--- config.mk ---
export PLATFORM = ihp-sg13g2
export DESIGN_NAME = ftwiddle_seq
export DESIGN_NICKNAME = d
export VERILOG_FILES = /design/src/rtl/ftwiddle_seq_pkg.sv /design/src/rtl/ftw_bfly_addr.sv /design/src/rtl/ftwiddle_seq.sv
export SDC_FILE = /design/constraint.sdc
export NUM_CORES = 1
export LEC_CHECK = 0
export CAP_MARGIN = 30
export CORE_ASPECT_RATIO = 1.75
export CORE_MARGIN = 25
export CORE_UTILIZATION = 40
export CTS_CLUSTER_SIZE = 7
export DETAILED_ROUTE_END_ITERATION = 8
export DONT_BUFFER_PORTS = 1
export GPL_ROUTABILITY_DRIVEN = 0
export PLACE_DENSITY = 0.65
export SLEW_MARGIN = 10
export SYNTH_ARGS = -nofsm -noshare
export SYNTH_HDL_FRONTEND = slang
export SYNTH_SLANG_ARGS = --single-unit
--- constraint.sdc ---
create_clock -name clk -period 3.3 [get_ports clk]
set_input_delay 0.66 -clock clk [delete_from_list [all_inputs] [get_ports clk]]
set_output_delay 0.66 -clock clk [all_outputs]
set_load 0.05 [all_outputs]
--- src/rtl/ftwiddle_seq_pkg.sv ---
// +---------------------------------------------------------------------------+
// | ftwiddle_seq_pkg : shared defaults, stage width and FSM encoding for the  |
// |                    FFT twiddle/address sequencer.                         |
// | Revision: 1.0                                                             |
// +---------------------------------------------------------------------------+
`default_nettype none

package ftwiddle_seq_pkg;

    localparam int LOG2N_DEFAULT = 11;
    localparam int TW_W_DEFAULT  = LOG2N_DEFAULT - 1;
    localparam int STAGE_W       = 4;

    typedef enum logic [1:0] {
        S_IDLE = 2'd0,
        S_RUN  = 2'd1,
        S_DONE = 2'd2
    } state_t;

endpackage

`default_nettype wire

--- src/rtl/ftw_bfly_addr.sv ---
// +---------------------------------------------------------------------------+
// | ftw_bfly_addr : combinational map from (stage, butterfly) to twiddle      |
// |                 index, A/B operand addresses and last flags.              |
// | Revision: 1.0                                                             |
// +---------------------------------------------------------------------------+
`default_nettype none

module ftw_bfly_addr
    import ftwiddle_seq_pkg::*;
#(
    parameter int LOG2N = LOG2N_DEFAULT,
    parameter int TW_W  = LOG2N - 1
) (
    input  logic [STAGE_W-1:0] stage,
    input  logic [LOG2N-2:0]   bfly,
    output logic [TW_W-1:0]    idx,
    output logic [LOG2N-1:0]   addr_a,
    output logic [LOG2N-1:0]   addr_b,
    output logic               stage_last,
    output logic               frame_last
);

    localparam logic [LOG2N-2:0]   BFLY_MAX  = '1;
    localparam logic [STAGE_W-1:0] STAGE_MAX = STAGE_W'(LOG2N - 1);

    logic [LOG2N-1:0]   bfly_ext;
    logic [LOG2N-1:0]   half;
    logic [LOG2N-1:0]   low;
    logic [LOG2N-1:0]   high_part;
    logic [STAGE_W-1:0] tw_shift;

    always_comb begin
        bfly_ext  = {1'b0, bfly};
        half      = LOG2N'(1) << stage;
        low       = bfly_ext & (half - LOG2N'(1));
        // Upper bits of j move up one place to open a zero hole at bit s.
        high_part = (bfly_ext >> stage) << (stage + STAGE_W'(1));
        addr_a    = high_part + low;
        addr_b    = addr_a + half;
        tw_shift  = STAGE_MAX - stage;
        idx       = TW_W'(low << tw_shift);
    end

    assign stage_last = (bfly == BFLY_MAX);
    assign frame_last = stage_last && (stage == STAGE_MAX);

endmodule

`default_nettype wire

--- src/rtl/ftwiddle_seq.sv ---
// +---------------------------------------------------------------------------+
// | ftwiddle_seq : radix-2 DIT FFT sequencer emitting one registered         |
// |                {idx, a, b, stage, last} tuple per butterfly (valid/ready).|
// |                Optional IFFT conjugate control under `FTW_IFFT_EN.        |
// | Revision: 1.0                                                             |
// +---------------------------------------------------------------------------+
`default_nettype none

module ftwiddle_seq
    import ftwiddle_seq_pkg::*;
#(
    parameter int LOG2N = LOG2N_DEFAULT,
    parameter int TW_W  = LOG2N - 1
) (
    input  logic               clk,
    input  logic               rst,
    input  logic               i_start,
    input  logic               i_abort,
    output logic               o_busy,
    output logic               o_valid,
    input  logic               i_ready,
    output logic [TW_W-1:0]    o_idx,
    output logic [LOG2N-1:0]   o_addr_a,
    output logic [LOG2N-1:0]   o_addr_b,
    output logic [STAGE_W-1:0] o_stage,
    output logic               o_stage_last,
    output logic               o_frame_last,
`ifdef FTW_IFFT_EN
    input  logic               i_ifft,
    output logic               o_conj,
`endif
    output logic               o_done
);

    localparam int BW = LOG2N - 1;

    state_t             state, state_nxt;
    logic               load_first, advance, clear;
    logic               valid_q, stage_last_q, frame_last_q;
    logic [STAGE_W-1:0] stage_q, stage_nxt;
    logic [BW-1:0]      bfly_q, bfly_nxt;
    logic [TW_W-1:0]    idx_q, map_idx;
    logic [LOG2N-1:0]   addr_a_q, addr_b_q, map_a, map_b;
    logic               map_stage_last, map_frame_last;

    always_ff @(posedge clk or posedge rst) begin
        if (rst) state <= S_IDLE;
        else     state <= state_nxt;
    end

    // Abort outranks both start and the handshake.
    always_comb begin
        state_nxt  = state;
        load_first = 1'b0;
        advance    = 1'b0;
        clear      = 1'b0;
        case (state)
            S_IDLE: begin
                if (i_start && !i_abort) begin
                    state_nxt  = S_RUN;
                    load_first = 1'b1;
                end
            end
            S_RUN: begin
                if (i_abort) begin
                    state_nxt = S_IDLE;
                    clear     = 1'b1;
                end else if (valid_q && i_ready) begin
                    if (frame_last_q) begin
                        state_nxt = S_DONE;
                        clear     = 1'b1;
                    end else begin
                        advance = 1'b1;
                    end
                end
            end
            S_DONE: state_nxt = S_IDLE;
            default: begin
                state_nxt = S_IDLE;
                clear     = 1'b1;
            end
        endcase
    end

    // Next (s, j); zero when loading the first tuple of a frame.
    always_comb begin
        stage_nxt = '0;
        bfly_nxt  = '0;
        if (advance) begin
            if (stage_last_q) begin
                stage_nxt = stage_q + STAGE_W'(1);
                bfly_nxt  = '0;
            end else begin
                stage_nxt = stage_q;
                bfly_nxt  = bfly_q + BW'(1);
            end
        end
    end

    ftw_bfly_addr #(
        .LOG2N (LOG2N),
        .TW_W  (TW_W)
    ) u_map (
        .stage      (stage_nxt),
        .bfly       (bfly_nxt),
        .idx        (map_idx),
        .addr_a     (map_a),
        .addr_b     (map_b),
        .stage_last (map_stage_last),
        .frame_last (map_frame_last)
    );

    always_ff @(posedge clk or posedge rst) begin
        if (rst) begin
            valid_q      <= 1'b0;
            stage_q      <= '0;
            bfly_q       <= '0;
            idx_q        <= '0;
            addr_a_q     <= '0;
            addr_b_q     <= '0;
            stage_last_q <= 1'b0;
            frame_last_q <= 1'b0;
        end else if (load_first || advance) begin
            valid_q      <= 1'b1;
            stage_q      <= stage_nxt;
            bfly_q       <= bfly_nxt;
            idx_q        <= map_idx;
            addr_a_q     <= map_a;
            addr_b_q     <= map_b;
            stage_last_q <= map_stage_last;
            frame_last_q <= map_frame_last;
        end else if (clear) begin
            valid_q      <= 1'b0;
            stage_q      <= '0;
            bfly_q       <= '0;
            idx_q        <= '0;
            addr_a_q     <= '0;
            addr_b_q     <= '0;
            stage_last_q <= 1'b0;
            frame_last_q <= 1'b0;
        end
    end

`ifdef FTW_IFFT_EN
    logic conj_q;

    always_ff @(posedge clk or posedge rst) begin
        if (rst)                     conj_q <= 1'b0;
        else if (load_first)         conj_q <= i_ifft;
        else if (state_nxt == S_IDLE) conj_q <= 1'b0;
    end

    assign o_conj = conj_q;
`else
    // Forward transform only: no conjugate control is generated.
`endif

    assign o_busy       = (state == S_RUN) || (state == S_DONE);
    assign o_done       = (state == S_DONE);
    assign o_valid      = valid_q;
    assign o_idx        = idx_q;
    assign o_addr_a     = addr_a_q;
    assign o_addr_b     = addr_b_q;
    assign o_stage      = stage_q;
    assign o_stage_last = stage_last_q;
    assign o_frame_last = frame_last_q;

endmodule

`default_nettype wire

# After elaboration in Yosys (flattened, before gate mapping)
# Index checks and enable logic that the tools add are counted.
# W data, S select, Z words.
# op_classes
addsub	7
eq_ne	7
n_shift	4
mux	31
bitwise_logic	1
n_reduce_logical	10
# ops
cell	count
$mux W10	5
$mux W11	3
$add A11 B11 Y11	2
$mux W4	4
$mux W1	13
$and A10 B11 Y11	1
$shl A1 B4 Y11 const A	1
$shl A11 B4 Y10	1
$shl A11 B4 Y11	1
$shr A10 B4 Y11	1
$sub A11 B1 Y11 const B	1
$add A10 B1 Y10 const B	1
$eq A10 B10 Y1 const B	1
$add A4 B1 Y4 const B	2
$mux W2	4
$ne A3 B3 Y1 const B	2
$eq A4 B4 Y1 const B	1
$pmux W2 S2	1
$sub A4 B4 Y4 const A	1
$logic_and A1 B1 Y1	3
$reduce_and A3 Y1	1
$eq A2 B1 Y1 const B	1
$eq A2 B2 Y1 const B	1
$logic_not A2 Y1	1
other kinds (6)	7
# totals
register_bits	51
output_inout_bits	41
word_cells	69

# Longest topological paths before layout
# Gate-level depths: netlist (run 1).
# logic_depth
ltp_word	11
mapped_depth	12
ltp_nobuf	9

# By module
# Synthesis (run 1) repeated with hierarchy kept, for this count alone.
# unflattened
cells_unflattened	537
hier_area_um2	7117.3
# modules_own_cells
module	instances	cells_per_inst	area_each_um2	seq_area_each_um2
ftwiddle_seq	1	270	4506.8	2498.4
ftw_bfly_addr	1	267	2610.5	0.0

# Worst setup path after synthesis (run 1)
# Ideal clock, no wire load.
# synth_path
path_type	input port to flip-flop
from	input port i_abort
to	register addr_a_q[6] (netlist: o_addr_a[6])
setup_time_ps	140
t_arrival_ps	1872
t_required_ps	3160
slack_ps	1287
cell_stages	11
path_cell_list	or2_1 > buf_2 > nor3_2 > buf_8 > nand2_2 > a22oi_1 > nand2b_2 > a21o_1 > a21oi_2 > o21ai_1 > nand4_1
# synth_via
elab_chain_len	8
# synth_lines
element	line_no	source
start: declaration	ftwiddle_seq.sv:18	input logic i_abort,
$mux W1	ftwiddle_seq.sv:65	if (i_abort) begin
$mux W1	ftwiddle_seq.sv:57	case (state)
$mux W4	ftwiddle_seq.sv:89	if (advance) begin
$shl A1 B4 Y11	ftw_bfly_addr.sv:34	half = LOG2N'(1) << stage;
$sub A11 B1 Y11	ftw_bfly_addr.sv:35	low = bfly_ext & (half - LOG2N'(1));
$and A10 B11 Y11	ftw_bfly_addr.sv:35	
$add A11 B11 Y11	ftw_bfly_addr.sv:38	addr_a = high_part + low;
$mux W11	ftwiddle_seq.sv:123	end else if (load_first || advance) begin
end signal: assignment	ftwiddle_seq.sv:128	addr_a_q <= map_a;
end: declaration	ftwiddle_seq.sv:43	logic [LOG2N-1:0] addr_a_q, addr_b_q, map_a, map_b;
# Parallel ways exist; a longest one is shown, timed or not.
# A chain may end at the register's enable or synchronous reset.

# Worst setup path in the final report (run 1)
# layout_path
from	register stage_last_q (netlist: o_stage_last)
to	register addr_b_q[9] (netlist: o_addr_b[9])
# layout_via
elab_chain_len	8
# layout_lines
element	line_no	source
start: declaration	ftwiddle_seq.sv:39	logic valid_q, stage_last_q, frame_last_q;
start signal: assignment	ftwiddle_seq.sv:130	stage_last_q <= map_stage_last;
$mux W4	ftwiddle_seq.sv:90	if (stage_last_q) begin
$mux W4	ftwiddle_seq.sv:89	
$shl A1 B4 Y11	ftw_bfly_addr.sv:34	
$sub A11 B1 Y11	ftw_bfly_addr.sv:35	
$and A10 B11 Y11	ftw_bfly_addr.sv:35	
$add A11 B11 Y11	ftw_bfly_addr.sv:38	
$add A11 B11 Y11 *	ftw_bfly_addr.sv:39	addr_b = addr_a + half;
$mux W11 *	ftwiddle_seq.sv:123	
end signal: assignment	ftwiddle_seq.sv:129	addr_b_q <= map_b;
end: declaration	ftwiddle_seq.sv:43	
# Every way passes the cells marked *; elsewhere a longest branch is shown, timed or not.

==> impl_results.rst, run 1 <==
.. list-table::
   :header-rows: 1

   * - Metric
     - Value
   * - Status
     - finished clean
   * - Fill count
     - 1238
   * - Clock tree from TritonCTS
     - built
   * - Wire length of the first global-routing pass
     - 33000 um
   * - Routed length per instance
     - 36.7 um
   * - Resized cells post-CTS
     - 0
   * - Proportion of netlist area held by the largest area contributor
     - 0.319
   * - Synthesized netlist net count
     - 585
   * - CP Capture Type
     - register
   * - Antenna violations before repair
     - 0
   * - Maximum capacitance violations
     - 0
   * - Area added between synthesis and finish
     - 0.694%
   * - Data required time at the worst endpoint
     - 3.34 ns
   * - Fraction of the cycle the final worst path needs
     - 0.754
   * - Top cells by count, synth
     - 55 x nand2_1, 51 x dfrbpq_1, 48 x a21oi_1
   * - Avg Cell Area, Syn
     - 13.5 um2
   * - Distinct cell type count of the synthesized netlist
     - 36
   * - Final antenna diode count
     - 0
   * - Core area
     - 19100 um2
   * - Layout Nets
     - 601
   * - Effective utilization at floorplan
     - 0.411
   * - Vias in the first global route
     - 4454
   * - Die X
     - 156 um
   * - Clk sink count
     - 51
   * - Final cell utilization of the core
     - 0.414
   * - Worst Path Arrival
     - 2.53 ns
   * - Max-fanout violation count
     - 0
   * - Post-synthesis sequential area ratio
     - 0.319
   * - Post-synth top area cell
     - dfrbpq_1
   * - Maximum frequency from static timing analysis
     - 402 MHz
   * - Setup total negative slack
     - 0 ns
   * - Average vias per placed instance
     - 7.99
   * - DRC violation total after the first TritonRoute iteration
     - 428
   * - Floorplan die height
     - 235 um
   * - Largest net degree at the start of global routing
     - 9
   * - Least setup slack across all paths after layout
     - 0.810 ns
   * - Metal4 Track Usage GR
     - 0.0330
   * - Placed Instances
     - 585
   * - Detailed-route DRC error count
     - 0
   * - Hold Buf Count CTS
     - 0
   * - Total via count in the routed design
     - 4787
   * - # H-tree levels
     - 3
   * - Total clock buffers created by CTS
     - 9
   * - Power consumption
     - 1340 uW
   * - Clock-pin slew on the worst setup and hold paths
     - 0.03 ns
   * - Flop-to-flop setup slack
     - 0.81 ns
   * - Final count of pins violating max slew
     - 0
   * - Seq cells post-synth
     - 51
   * - Metal3 Usage GRT
     - 0.0932
   * - Post-Synthesis Cells
     - 580
   * - Total detailed-routing wirelength
     - 22000 um
   * - Clock insertion delay at the later pin of the skew report
     - 0.18 ns
   * - Sum of overflow across all layers after global routing
     - 0
   * - Slew of the pin with the lowest slew margin
     - 0.504 ns
   * - Register area
     - 2500 um2
   * - Clock root buffer
     - buf_8
   * - Class of the tightest hold or removal check
     - register to register
   * - Inserted tap cell count
     - 0
   * - Busiest metal layer after global routing
     - Metal2
   * - Unrepaired setup endpoints after global routing
     - no
   * - Proportion of layout cells with a drive suffix above 1
     - 0.0551
   * - Main area contributors after synthesis
     - dfrbpq_1 32%, a21oi_1 5.6%, nand2_1 5.1%
   * - Number of setup violations in the final report
     - 0
   * - CP Class
     - register to register
   * - Max FO, Critical Path
     - 7
   * - Time the worst path needs with I/O delays and setup
     - 2.49 ns
   * - Fin cells
     - 599
   * - Post-CTS setup buffer count
     - 0
   * - Overall track demand over capacity in global routing
     - 0.0825
   * - I/O Buffers
     - 0
   * - Power density over the cells
     - 170 nW/um2
   * - Combined area of the multi-input logic cells
     - 4610 um2
   * - Hold Vio Cnt, Final
     - 0
   * - Count of warnings emitted by yosys
     - 1
   * - First-pass DRT Iterations
     - 4
   * - Summed instance area of the synthesized netlist
     - 7840 um2
   * - Final antenna-violating net count
     - 0
   * - Area enclosed by the die boundary
     - 36700 um2
   * - Setup clock skew after layout
     - 0.00551 ns
   * - LEAKAGE
     - 0.720 uW
   * - Leading cell type by number of instances after synthesis
     - nand2_1
   * - Worst ir drop on vdd
     - 2.73 mV
   * - Worst slew margin
     - 0.799
   * - Placement-stage worst setup slack
     - 0.691 ns
   * - Total number of placement rows
     - 48
   * - Ys flop type
     - dfrbpq_1
   * - Longest Clk Path Bufs
     - 2
   * - Post-DP HPWL
     - 18100 um
   * - Global-route Metal2 utilization
     - 0.223
   * - Startpoint type of the worst setup path
     - register
   * - Number of placed I/O pins
     - 46
[cells in the final DEF (no fill, tap or decap), types with 9 or more instances in the layout]
cell type	n
buf_1	58
nand4_1	17
a221oi_1	12
a21o_1	23
a22oi_1	27
and2_1	17
a21oi_1	48
nand2_1	55
nand3_1	36
o21ai_1	44
nor3_1	20
xnor2_1	11
buf_8	9
nor2_1	37
inv_1	22
dfrbpq_1	51
mux2_1	9
nand2b_1	23
[worst max-delay path: stages, from the launching register on]
cell      delay (ns)
dfrbpq_1        0.34
buf_1           0.22
xor2_1          0.21
nand4_1         0.41
nor2_1          0.42
a21oi_1         0.16
a22oi_1         0.11
o21ai_1         0.09
a21o_1          0.12
a221oi_1        0.18
a22oi_1         0.10
[area by class of cell]
class / instances / share of cell area
clock buffers: 9 / 0.0269
clock inverters: 5 / 0.00345
flip-flops and latches: 51 / 0.316
inverters: 18 / 0.0131
repair buffers: 60 / 0.0563
multi-input cells: 456 / 0.584
[registers in the layout, indices dropped and copies added, names as in the netlist]
signal        cells
o_addr_a         11
o_addr_b         11
bfly_q           10
o_idx            10
o_stage           4
state             2
o_frame_last      1
o_stage_last      1
o_valid           1
[through the flow]
stage | hold slack, ns | area, um2
final | 0.305 | 7900
after global routing | 0.336 | 7900
after CTS | 0.304 | 7900
after detailed placement | 0.295 | 7660
after global placement | 0.290 | 7660
after floorplan | 0.338 | 7840
[per-layer routing]
metal,vias up,wire length [um]
Metal1,2144,-
Metal2,2252,10700
Metal3,377,7240
Metal4,14,4030
Metal5,-,23
[kinds of logic after synthesis]
logic type / Yosys count / synth area share
AND/OR/NAND/NOR: 275 / 0.330
AO/OA/AOI/OAI: 156 / 0.207
buffers and inverters: 73 / 0.0935
flip-flops: 51 / 0.319
XOR/XNOR: 16 / 0.0296
multiplexers: 9 / 0.0208
[power by group]
group,internal (uW),switching [uW]
Combinational,21.6,55.3
Clock,205,163
Sequential,858,38.7
[path summary, 6_finish.rpt]
kind                         startpoint      endpoint  depth (start not counted)
max                        o_stage_last   o_addr_b[9]                         10
min                           bfly_q[5]     bfly_q[5]                          1
max reg2reg                o_stage_last   o_addr_b[9]                         10
min reg2reg                   bfly_q[5]     bfly_q[5]                          1
max in group asynchronous           rst  o_stage_last                          4
min in group asynchronous           rst   o_addr_a[1]                          1
(Power assumes the default switching activity.)
==> inputs of run 2 (changes only) <==
- clock period: 3.3 -> 2.35 ns (I/O delays scaled with it)
==> impl_results.rst, run 2 (synthesis gave the netlist of run 1 again) <==
.. list-table::
   :header-rows: 1

   * - Metric
     - Value
   * - Overall track demand over capacity in global routing
     - 0.0815 (-0.00101)
   * - Slew of the pin with the lowest slew margin
     - 0.461 ns (-0.0428 ns)
   * - Combined buffer and inverter count along the critical path
     - 3 (+2)
   * - Number of placed I/O pins
     - 46 (unchanged)
   * - Number of cells traversed by the worst register-to-register path
     - 11 (+1)
   * - LEAKAGE
     - 0.697 uW (-3.1%)
   * - CP Capture Type
     - register
   * - Largest delay contributor family on the critical path
     - compound AO/OA/AOI/OAI gates
   * - Flop-to-flop setup slack
     - 0.10 ns (-0.71 ns)
   * - Final antenna diode count
     - 0 (unchanged)
   * - Reg-to-reg critical path endpoint
     - o_addr_a[7]
   * - Fraction of the cycle the final worst path needs
     - 0.956 (+0.201)
   * - Critical R2R Launch
     - o_stage[0]
   * - Die X
     - 156 um (unchanged)
   * - Placement-stage worst setup slack
     - 0.0501 ns (-0.641 ns)
   * - Time the worst path needs with I/O delays and setup
     - 2.25 ns (-0.244 ns)
   * - First-pass DRT Iterations
     - 5 (+1)
   * - Layout Nets
     - 641 (+6.7%)
   * - Least setup slack across all paths after layout
     - 0.104 ns (-0.706 ns)
   * - Startpoint type of the worst setup path
     - register
   * - Number of setup violations in the final report
     - 0 (unchanged)
   * - Worst slew margin
     - 0.816 (+0.0171)
   * - Final std cell area, no fill
     - 8240 um2 (+4.4%)
   * - Setup clock skew after layout
     - 0.00396 ns (-0.00155 ns)
   * - Total number of placement rows
     - 48 (unchanged)
   * - Area post-placement
     - 7990 um2 (+4.3%)
   * - Total detailed-routing wirelength
     - 21800 um (-0.82%)
   * - Max FO, Critical Path
     - 8 (+1)
   * - Library cell contributing the largest single delay on the critical path
     - dfrbpq_1
   * - Total via count in the routed design
     - 4904 (+2.4%)
   * - Class of the tightest hold or removal check
     - register to register
   * - Final count of pins violating max slew
     - 0 (unchanged)
   * - Clock-pin slew on the worst setup and hold paths
     - 0.03 ns (about the same)
   * - Status
     - finished clean
   * - Clk sink count
     - 51 (unchanged)
   * - Power density over the cells
     - 229 nW/um2 (+35%)
   * - Sum of overflow across all layers after global routing
     - 0 (unchanged)
   * - # H-tree levels
     - 3 (unchanged)
   * - Max-fanout violation count
     - 0 (unchanged)
   * - Effective utilization at floorplan
     - 0.411 (unchanged)
   * - Routed length per instance
     - 34.1 um (-7.0%)
   * - Fill count
     - 1250 (+0.97%)
   * - Core area
     - 19100 um2 (unchanged)
   * - Post-DP HPWL
     - 18200 um (+0.71%)
   * - Critical-path cell list
     - buf_4 -> buf_1 -> buf_1 -> a21oi_1 -> nor3_1 -> nor3_1 -> a221oi_1 -> a22oi_1 -> nand2_1 -> nand4_1 -> a21o_1
   * - Proportion of layout cells with a drive suffix above 1
     - 0.0642 (+0.00907)
   * - Worst path max stage delay
     - 0.31 ns (-0.11 ns)
   * - DRC violation total after the first TritonRoute iteration
     - 397 (-7.2%)
   * - Worst Path Arrival
     - 2.31 ns (-0.22 ns)
   * - Area added between synthesis and finish
     - 5.09%
   * - Total clock buffers created by CTS
     - 9 (unchanged)
   * - Resized cells post-CTS
     - 0 (unchanged)
   * - Clock tree from TritonCTS
     - built
   * - Maximum frequency from static timing analysis
     - 445 MHz (+11%)
   * - Most common library cell in the layout ignoring fill and taps
     - buf_1
   * - Clock insertion delay at the later pin of the skew report
     - 0.18 ns (about the same)
   * - Launch instance of the worst min-delay path
     - bfly_q[5]
   * - Worst ir drop on vdd
     - 6.73 mV (+150%)
   * - Detailed-route DRC error count
     - 0 (unchanged)
   * - Area enclosed by the die boundary
     - 36700 um2 (unchanged)
   * - Inserted tap cell count
     - 0 (unchanged)
   * - Clock root buffer
     - buf_8
   * - Floorplan die height
     - 235 um (unchanged)
   * - Hold Vio Cnt, Final
     - 0 (unchanged)
   * - Maximum capacitance violations
     - 0 (unchanged)
   * - Data required time at the worst endpoint
     - 2.42 ns (-0.92 ns)
   * - Setup total negative slack
     - 0 ns (unchanged)
   * - Antenna violations before repair
     - 0 (unchanged)
   * - Unrepaired setup endpoints after global routing
     - no
   * - Vias in the first global route
     - 4482 (+0.63%)
   * - Most used cells in the layout excluding fill and tap cells
     - 90 x buf_1, 55 x nand2_1, 51 x dfrbpq_1, 48 x a21oi_1, 44 x o21ai_1
   * - Longest Clk Path Bufs
     - 2 (unchanged)
   * - Number of gates on the worst path with buffers counted
     - 11 (+1)
   * - Largest net degree at the start of global routing
     - 9 (unchanged)
   * - Average vias per placed instance
     - 7.67 (-4.0%)
   * - Launching instance or port of the critical path
     - o_stage[0]
   * - Worst setup endpoint
     - o_addr_a[7]
   * - CP Class
     - register to register
   * - I/O Buffers
     - 0 (unchanged)
   * - Hold Buf Count CTS
     - 0 (unchanged)
   * - Final antenna-violating net count
     - 0 (unchanged)
   * - Wire length of the first global-routing pass
     - 32300 um (-2.3%)
-- run 2: how the worst min path moves through the flow --
stage	depth (start not counted)	end
6_report	2	bfly_q[5]
5_1_grt	2	bfly_q[5]
4_1_cts	2	bfly_q[5]
3_5_place_dp	2	bfly_q[5]
3_3_place_gp	2	bfly_q[5]
2_1_floorplan	1	bfly_q[9]
-- run 2: layer usage --
layer	wire length [um]	vias to the layer above	track usage
Metal5	8	-	0
Metal4	3760	8	0.0285
Metal3	7060	378	0.0896
Metal2	10900	2292	0.227
Metal1	-	2226	-
-- run 2: power by group --
group	switching [uW]	internal [uW]
sequential	49.5	1210
clock	223	288
combinational	83.7	37.0
-- run 2: per-stage QoR --
step	power [uW]	cells	hold WS, ns	utilization
after detailed placement	1390	623	0.321	0.419
after CTS	1900	637	0.329	0.431
final	1890	639	0.327	0.432
after global placement	1380	623	0.309	0.419
after global routing	1940	639	0.358	0.432
after floorplan	1340	580	0.338	-
-- run 2: cell type report --
cell class	count	area [um2]	share of cell area
Inverter	18	103	0.0125
Timing Repair Buffer	100	789	0.0958
Sequential cell	51	2500	0.303
Clock inverter	5	27.2	0.00330
Multi-Input combinational cell	456	4610	0.559
Clock buffer	9	212	0.0258
-- run 2: tightest hold or removal path: stages, from the launching register on --
cell and delay, ns:
dfrbpq_1 0.20, o21ai_1 0.05, o21ai_1 0.04
-- run 2: timing repair --
| action | 4_1_cts | 5_1_grt |
|---|---|---|
| endpoints found under the setup margin | 0 | 2 |
| setup buffers | 0 | 2 |
| endpoints found under the hold margin | 0 | 0 |
